**config.mk**
```make
export PLATFORM = asap7
export DESIGN_NAME = aibcr3_dcc_dlyctrl64
export DESIGN_NICKNAME = d
export VERILOG_FILES = /design/src/rtl/aibcr3_dcc_dlyctrl64.sv
export SDC_FILE = /design/constraint.sdc
export NUM_CORES = 1
export LEC_CHECK = 0
export ABC_AREA = 1
export BUFFER_PORTS_ARGS = -buffer_cell BUFx2_ASAP7_75t_R
export CORE_MARGIN = 1
export CORE_UTILIZATION = 62
export CORNER = BC
export CTS_CLUSTER_DIAMETER = 50
export DETAILED_ROUTE_END_ITERATION = 6
export PLACE_DENSITY = 0.87
export SKIP_CTS_REPAIR_TIMING = 1
export SLEW_MARGIN = 20
export SYNTH_ARGS = -nofsm -noshare
export SYNTH_HDL_FRONTEND = slang
export SYNTH_SLANG_ARGS = --single-unit
```
**constraint.sdc**
```tcl
# times in ps, capacitances in fF
create_clock -name clk -period 770 [get_ports clk]
set_input_delay 77 -clock clk [delete_from_list [all_inputs] [get_ports clk]]
set_output_delay 77 -clock clk [all_outputs]
set_load 2 [all_outputs]
```
**src/rtl/aibcr3_dcc_dlyctrl64.sv**
```systemverilog
// Delay-line calibration controller for a 64-stage DCC delay chain.
// A phase detector result (pd_valid/pd_up) nudges the stage count by one.
// Each code change is followed by a settle window, and samples arriving
// during that window are dropped rather than queued. After enough
// consecutive direction reversals, the loop reports lock.
// Handshake: pd_valid is a one-cycle qualifier with no ready/back-pressure.
// A sample is consumed only in SAMPLE or LOCKED, and dropped otherwise.
module aibcr3_dcc_dlyctrl64 #(
  parameter int SETTLE_CYC = 8,
  parameter int LOCK_CNT   = 4,
  parameter int INIT_CODE  = 32
) (
  input  logic        clk,
  input  logic        rstb,
  input  logic        enable,
  input  logic        pd_valid,
  input  logic        pd_up,
  output logic [63:0] bk,
  output logic [6:0]  code,
  output logic        lock,
  output logic        at_min,
  output logic        at_max,
  output logic [1:0]  dbg_state
);

  typedef enum logic [1:0] {
    IDLE   = 2'd0,
    SETTLE = 2'd1,
    SAMPLE = 2'd2,
    LOCKED = 2'd3
  } state_t;

  state_t     state;
  logic [7:0] settle_cnt;
  logic [3:0] rev_cnt;
  logic       prev_dir;
  logic       prev_vld;

  logic       sat;
  logic [6:0] code_step;
  logic [3:0] rev_step;

  localparam logic [6:0] INIT_C   = 7'(INIT_CODE);
  localparam logic [7:0] SETTLE_C = 8'(SETTLE_CYC);
  localparam logic [3:0] LOCK_C   = 4'(LOCK_CNT);

  // Build the thermometer word: stage i is on when i is below the code.
  function automatic logic [63:0] therm(input logic [6:0] c);
    logic [63:0] r;
    for (int i = 0; i < 64; i++) r[i] = (7'(i) < c);
    return r;
  endfunction

  // Work out the candidate step result for the current sample: the saturated
  // flag, the next code, and the next reversal count.
  always_comb begin
    sat       = pd_up ? (code == 7'd64) : (code == 7'd0);
    code_step = code;
    rev_step  = 4'd0;
    if (!sat) begin
      code_step = pd_up ? 7'(code + 7'd1) : 7'(code - 7'd1);
      if (prev_vld && (prev_dir != pd_up))
        rev_step = (rev_cnt == 4'd15) ? 4'd15 : 4'(rev_cnt + 4'd1);
    end
  end

  // Calibration FSM. All outputs are registered here. Reset and a low
  // enable both return the block to its initial code.
  always_ff @(posedge clk) begin
    if (!rstb || !enable) begin
      state      <= IDLE;
      settle_cnt <= 8'd0;
      rev_cnt    <= 4'd0;
      prev_dir   <= 1'b0;
      prev_vld   <= 1'b0;
      code       <= INIT_C;
      bk         <= therm(INIT_C);
      lock       <= 1'b0;
      at_min     <= (INIT_C == 7'd0);
      at_max     <= (INIT_C == 7'd64);
    end else begin
      case (state)
        IDLE: begin
          state      <= SETTLE;
          settle_cnt <= SETTLE_C;
          rev_cnt    <= 4'd0;
          prev_vld   <= 1'b0;
        end
        SETTLE: begin
          // The window closes on the edge where the counter reaches zero.
          if (settle_cnt <= 8'd1) begin
            settle_cnt <= 8'd0;
            state      <= lock ? LOCKED : SAMPLE;
          end else begin
            settle_cnt <= settle_cnt - 8'd1;
          end
        end
        SAMPLE, LOCKED: begin
          if (pd_valid) begin
            code       <= code_step;
            bk         <= therm(code_step);
            at_min     <= (code_step == 7'd0);
            at_max     <= (code_step == 7'd64);
            rev_cnt    <= rev_step;
            settle_cnt <= SETTLE_C;
            state      <= SETTLE;
            if (sat) begin
              lock <= 1'b0;
            end else begin
              prev_dir <= pd_up;
              prev_vld <= 1'b1;
              if (rev_step == LOCK_C) lock <= 1'b1;
            end
          end
        end
        default: state <= IDLE;
      endcase
    end
  end

  assign dbg_state = state;

endmodule

```
==> metrics.csv, run 1 <==
stage,metric,value,unit
synth,fraction of registers with async set/reset,0,
routing,WL M3,698,um
worst_setup_path,CP max FO,14,
timing,final worst slack,435,ps
synth,"count leader, synth",INVx1,
timing,final hold violations,0,
final_layout,Layout Cells excl Fill,741,
placement,pre-CTS setup slack,392,ps
timing,final-report max-slew violation count,0,
timing,fin crit period,335,ps
power,maximum vdd drop,3.29,mV
worst_setup_path,worst path cell trace,FAx1 > NAND3x1 > OAI21x1 > XOR2x1 > OAI21x1 > OAI21x1 > NAND2x2 > NOR2x2 > NAND2x1,
timing,Least-Margin Pin Slew,199,ps
clock_tree,clock root buffer,BUFx2,
routing,routed wl M4,129,um
timing,ratio of final minimum period to clock period,0.435,
timing,Setup-failing EPs final,0,
routing,drt pass-1 iters,2,
final_layout,area of all placed cells without fillers,78.7,um2
global_route,vias in the first global route,4682,
routing,ANT nets after route,0,
die,die height,12.6,um
placement,routability cong.,0.619,
worst_setup_path,slowest cell delay on critical path,63,ps
worst_setup_path,Worst Setup End Kind,register,
synth,most frequent cells after synthesis,"INVx1, DFFHQNx1, NAND2x1, AO21x1, NOR2x1",
global_route,"Remaining Overflow, GRT",0,
final_layout,Util after Layout,0.706,
final_layout,share of cells above drive strength 1,0.256,
clock_tree,H-tree levels,3,
die,Die X-Extent,12.6,um
synth,Post-Syn Area per Cell,0.119,um2
placement,DPL Wire Length,1030,um
synth,ranking of synthesized cells by area,"DFFHQNx1, NAND2x1, AOI21x1",
synth,Post-Syn Area,70.2,um2
clock_tree,clock slew at reported path FFs,32,ps
synth,"Distinct cells, synth",33,
routing,M2 wire length,505,um
synth,syn nets,594,
timing,setup TNS,0,ps
synth,total of warnings raised by yosys,1,
worst_setup_path,Worst Setup Start Kind,register,
run,max cap viols,0,
final_layout,layout net count,664,
synth,cell taking the most area after synthesis,DFFHQNx1,
die,Die ar.,160,um2
clock_tree,clock latency on the worst-skew pair,50,ps
worst_setup_path,slowest CP cell,DFFHQNx1,
global_route,largest net degree at the start of global routing,44,
timing,Clock Skews,4.58,ps
routing,vias,5060,
synth,share of the yosys chip area belonging to registers,0.370,
final_layout,FILL cells,579,
synth,Mapped Cells,588,
clock_tree,CTS tree,built,
routing,total wire length,1380,um
clock_tree,Clock Tree Buf Depth,2,
synth,top cell type's share of synthesized area,0.370,
die,initial core utilization,0.630,
placement,placed instance count,725,
placement,placed inst area,76.6,um2
power,total power draw,343,uW
die,io pins,81,
routing,Vias/cell,6.83,
synth,post-synthesis register bit count,89,
power,Leak,52.4,nW
hold_path,HP Class,reg2reg,
routing,initial DRC count,113,
status,status,completed,
final_layout,Area Growth Syn to Fin,12.1,%
placement,Buffers on Ports,80,
clock_tree,total CTS buffers,9,
timing,RSZ-0062 raised after global routing,no,
worst_setup_path,"most used cell, CP",OAI21x1,
timing,Fin Hold WS,36.3,ps
worst_setup_path,critical path required time,808,ps
power,PwrDens,4350,nW/um2
routing,Avg WL per Cell,1.87,um
global_route,first-pass GRT wire length,2250,um
worst_setup_path,Setup CP Type,reg2reg,
timing,maximum clock frequency,2990,MHz
die,num rows,39,
timing,Slew headroom,0.378,
final_layout,antenna cells,0,
die,CORE AREA,111,um2
routing,DRC viols,0,
global_route,Total GRT Usage,0.107,
synth,Post-synth top flop,DFFHQNx1,
clock_tree,TritonCTS Sinks,89,
worst_setup_path,WP data arrival,373,ps
routing by layer:
layer | track usage | vias to the layer above | share of wire
M7 | 0 | - | 0
M6 | 0 | 0 | 0.0022
M5 | 0.0362 | 2 | 0.033
M4 | 0.0252 | 58 | 0.093
M3 | 0.217 | 351 | 0.51
M2 | 0.242 | 2652 | 0.37
M1 | - | 1997 | -
where the power goes:
group,leakage [nW],switching (mW),total [mW],internal (mW)
logic,37.4,0.0291,0.0413,0.0122
clock network,1.72,0.0610,0.125,0.0638
registers,13.3,0.00113,0.176,0.175
total,52.4,0.0912,0.343,0.251
registers in the layout (all words and copies together) (netlist names):
register / flops
at_max: 1
at_min: 1
bk: 64
code: 6
dbg_state: 2
lock: 1
prev_dir: 1
prev_vld: 1
rev_cnt: 4
settle_cnt: 8
logic make-up (layout without fill, tap and decap cells):
family	after synthesis	in the layout	share of synthesized area
adder cells (fa/ha/maj)	1	1	0.00291
XOR/XNOR	9	9	0.0212
buffers and inverters	141	216	0.100
AND/OR/NAND/NOR	187	187	0.261
flip-flops	89	89	0.370
AO/OA/AOI/OAI	161	161	0.244
worst max-delay path, delay by kind of cell, from the launching register on:
family / cells / cell delay (ps)
and+or+nand+nor: 4 / 105
AOI/OAI and AO/OA: 3 / 95
DFF: 1 / 63
adders and majority gates: 1 / 33
xor gates and xnor gates: 1 / 20
path summary, 6_finish.rpt:
check             slack (ps)  cells after the start  endpoint  startpoint
setup / recovery         435                      9     bk[9]     code[0]
hold / removal            36                      1     bk[0]       bk[0]
setup reg to reg         435                      9     bk[9]     code[0]
hold reg to reg           36                      1     bk[0]       bk[0]
final cells by class:
cell class / instances / area, um2 / area share
multi-input cells: 358 / 37.2 / 0.473
flip-flops and latches: 89 / 26.0 / 0.330
repair buffers: 82 / 6.01 / 0.0763
inverters: 118 / 5.21 / 0.0661
well taps: 78 / 2.27 / 0.0289
clock buffers: 14 / 1.91 / 0.0243
clock inverters: 2 / 0.146 / 0.00185
cells in the final DEF (no fill, tap or decap), types with 2 or more instances in the layout:
cell type / instances
AND2x2: 22
AND3x1: 10
AND4x1: 3
AO21x1: 54
AO32x1: 4
AOI21x1: 44
AOI22x1: 5
BUFx2: 91
BUFx24: 2
BUFx3: 2
DFFHQNx1: 89
INVx1: 115
INVx2: 3
INVx3: 2
NAND2x1: 70
NAND2x2: 2
NAND3x1: 19
NOR2x1: 46
NOR2x2: 5
OA211x2: 4
OA21x2: 27
OAI21x1: 19
OR4x1: 7
XOR2x1: 2
XOR2x2: 6
Power figures use the tool's default switching activity.
==> inputs of run 2 (changes only) <==
--- a/config.mk
+++ b/config.mk
@@ -5,14 +5,14 @@
 export SDC_FILE = /design/constraint.sdc
 export NUM_CORES = 1
 export LEC_CHECK = 0
-export ABC_AREA = 1
+export ABC_AREA = 0
 export BUFFER_PORTS_ARGS = -buffer_cell BUFx2_ASAP7_75t_R
 export CORE_MARGIN = 1
-export CORE_UTILIZATION = 62
+export CORE_UTILIZATION = 52
 export CORNER = BC
 export CTS_CLUSTER_DIAMETER = 50
 export DETAILED_ROUTE_END_ITERATION = 6
-export PLACE_DENSITY = 0.87
+export PLACE_DENSITY = 0.78
 export SKIP_CTS_REPAIR_TIMING = 1
 export SLEW_MARGIN = 20
 export SYNTH_ARGS = -nofsm -noshare
==> constraint.sdc (replaced) <==
# times in ps, capacitances in fF
create_clock -name clk -period 280 [get_ports clk]
set_input_delay 28 -clock clk [delete_from_list [all_inputs] [get_ports clk]]
set_output_delay 28 -clock clk [all_outputs]
set_load 2 [all_outputs]
==> run 2 against run 1 <==
Compared with the run above: die area rose by 12%; clock skew is 1.5 ps lower; hold slack worse by 19 ps; critical path depth did not move; sequential share of layout area rose by 1.4 points; first-iteration DRC count rose by 33%; via count is 0.51% lower; combinational power up 150%; largest power group unchanged; highest routed layer is now M5.
==> metrics.csv, run 2 <==
stage,metric,value,unit
status,status,completed,
run,max cap viols,0,
clock_tree,clock latency on the worst-skew pair,49,ps
final_layout,share of cells above drive strength 1,0.418,
timing,Least-Margin Pin Slew,105,ps
final_layout,most flop-heavy register,bk,
routing,total wire length,1410,um
final_layout,"most common cell after layout, fill and taps aside",DFFHQNx1,
worst_setup_path,Worst Setup End Kind,register,
synth,fraction of registers with async set/reset,0,
clock_tree,total CTS buffers,9,
die,initial core utilization,0.536,
timing,fin crit period,271,ps
routing,DRC viols,0,
synth,most frequent cells after synthesis,"DFFHQNx1, INVx1, AO21x1, AND2x2, OA21x2",
timing,ratio of final minimum period to clock period,0.969,
placement,Buffers on Ports,80,
synth,Post-Syn Area,67.0,um2
timing,Setup-failing EPs final,0,
synth,post-synthesis register bit count,89,
timing,maximum clock frequency,3680,MHz
die,CORE AREA,125,um2
routing,Avg WL per Cell,2.03,um
placement,pre-CTS setup slack,9.71,ps
final_layout,layout net count,613,
global_route,busiest grt layer,M2,
global_route,GR Util M2,0.224,
final_layout,Layout Cells excl Fill,694,
synth,share of the yosys chip area belonging to registers,0.388,
timing,setup TNS,0,ps
final_layout,leading registers by flop count,"bk x64, settle_cnt x8, code x6",
die,die height,13.3,um
clock_tree,CTS tree,built,
synth,ranking of synthesized cells by area,"DFFHQNx1, AO21x1, INVx1",
global_route,vias in the first global route,4520,
worst_setup_path,WP data arrival,318,ps
synth,total of warnings raised by yosys,1,
die,num rows,41,
placement,DPL Wire Length,1040,um
global_route,largest net degree at the start of global routing,44,
timing,final hold violations,0,
final_layout,FILL cells,634,
routing,initial DRC count,150,
clock_tree,H-tree levels,3,
final_layout,antenna cells,0,
routing,vias,5034,
clock_tree,clock root buffer,BUFx4,
worst_setup_path,CP max FO,9,
synth,"Distinct cells, synth",43,
die,Die X-Extent,13.3,um
final_layout,Area Growth Syn to Fin,12.6,%
global_route,M4 Use GR,0.0304,
worst_setup_path,Worst Setup Start Kind,register,
die,io pins,81,
placement,routability cong.,0.568,
global_route,first-pass GRT wire length,2230,um
routing,drt pass-1 iters,4,
clock_tree,clock slew at reported path FFs,21,ps
global_route,M3 Usage GRT,0.187,
routing,Vias/cell,7.25,
global_route,"Remaining Overflow, GRT",0,
synth,cell taking the most area after synthesis,DFFHQNx1,
synth,syn nets,539,
power,Leak,52.4,nW
timing,final worst slack,8.55,ps
final_layout,Largest register FFs,64,
placement,placed inst area,73.8,um2
die,Die ar.,178,um2
routing,ANT nets after route,0,
timing,Clock Skews,3.12,ps
global_route,Total GRT Usage,0.0974,
clock_tree,TritonCTS Sinks,89,
worst_setup_path,Setup CP Type,reg2reg,
clock_tree,Clock Tree Buf Depth,2,
timing,RSZ-0062 raised after global routing,no,
final_layout,"commonest cells after routing, fill and taps aside","DFFHQNx1, INVx1, BUFx2, AO21x1, AND2x2",
synth,Mapped Cells,533,
placement,placed instance count,678,
timing,final-report max-slew violation count,0,
final_layout,area of all placed cells without fillers,75.4,um2
worst_setup_path,critical path required time,327,ps
synth,top cell type's share of synthesized area,0.388,
synth,Post-synth top flop,DFFHQNx1,
hold_path,HP Class,in2reg,
power,PwrDens,11600,nW/um2
synth,Post-Syn Area per Cell,0.126,um2
power,maximum vdd drop,6.83,mV
timing,Slew headroom,0.672,
synth,"count leader, synth",DFFHQNx1,
[run 2: changes by cell type after synthesis, sizes merged, moves of 16 or more]
cell   delta
NOR2     -42
AOI21    -35
AND2     +19
OA211    +19
INV      -34
OR2      +22
AO221    +21
OR3      +21
NAND2    -61
NAND3    -16
[run 2: path summary, 6_finish.rpt]
path	startpoint	to	slack, ps	cells past startpoint
max	code[0]	bk[3]	9	9
min	pd_valid	dbg_state[1]	17	3
max reg2reg	code[0]	bk[3]	9	9
min reg2reg	settle_cnt[7]	settle_cnt[7]	33	1
[run 2: cell families after synthesis]
logic type | share of synthesized area
AO/OA/AOI/OAI | 0.262
adder cells (fa/ha/maj) | 0.00305
AND/OR/NAND/NOR | 0.221
buffers and inverters | 0.102
XOR/XNOR | 0.0239
flip-flops | 0.388
[run 2: stage by stage]
step | power (mW) | util | hold slack (ps)
2_1_floorplan | 0.592 | - | 32.5
3_3_place_gp | 0.605 | 0.590 | 33.4
3_5_place_dp | 0.606 | 0.590 | 33.6
4_1_cts | 0.877 | 0.603 | 15.3
5_1_grt | 0.894 | 0.603 | 15.1
6_report | 0.876 | 0.603 | 17.2
[run 2: per-layer routing]
| metal | routed length (um) | up-vias |
|---|---|---|
| M7 | 0 | - |
| M6 | 0 | 0 |
| M5 | 54 | 0 |
| M4 | 153 | 59 |
| M3 | 662 | 323 |
| M2 | 540 | 2681 |
| M1 | - | 1971 |
[run 2: layout make-up]
type	count	area, um2	share of cell area
inverter	84	3.69	0.0489
clock inverter	4	0.321	0.00426
sequential	89	26.0	0.344
tap	82	2.39	0.0317
clock buffer	12	1.30	0.0172
timing repair buffer	99	7.55	0.100
multi-input combinational	324	34.2	0.453
[run 2: worst max-delay path, cell delays in order (launching register included)]
cell      delay (ps)
DFFHQNx1          47
FAx1              25
INVx1             26
OR4x1             30
AO21x1            20
AND3x1            23
BUFx3             22
OR3x1             21
OA22x2            28
AO221x1           25
[run 2: power breakdown]
part	switching, mW	internal (mW)	total (mW)
Combinational	0.0591	0.0435	0.103
Clock	0.170	0.119	0.288
Sequential	0.00297	0.482	0.485
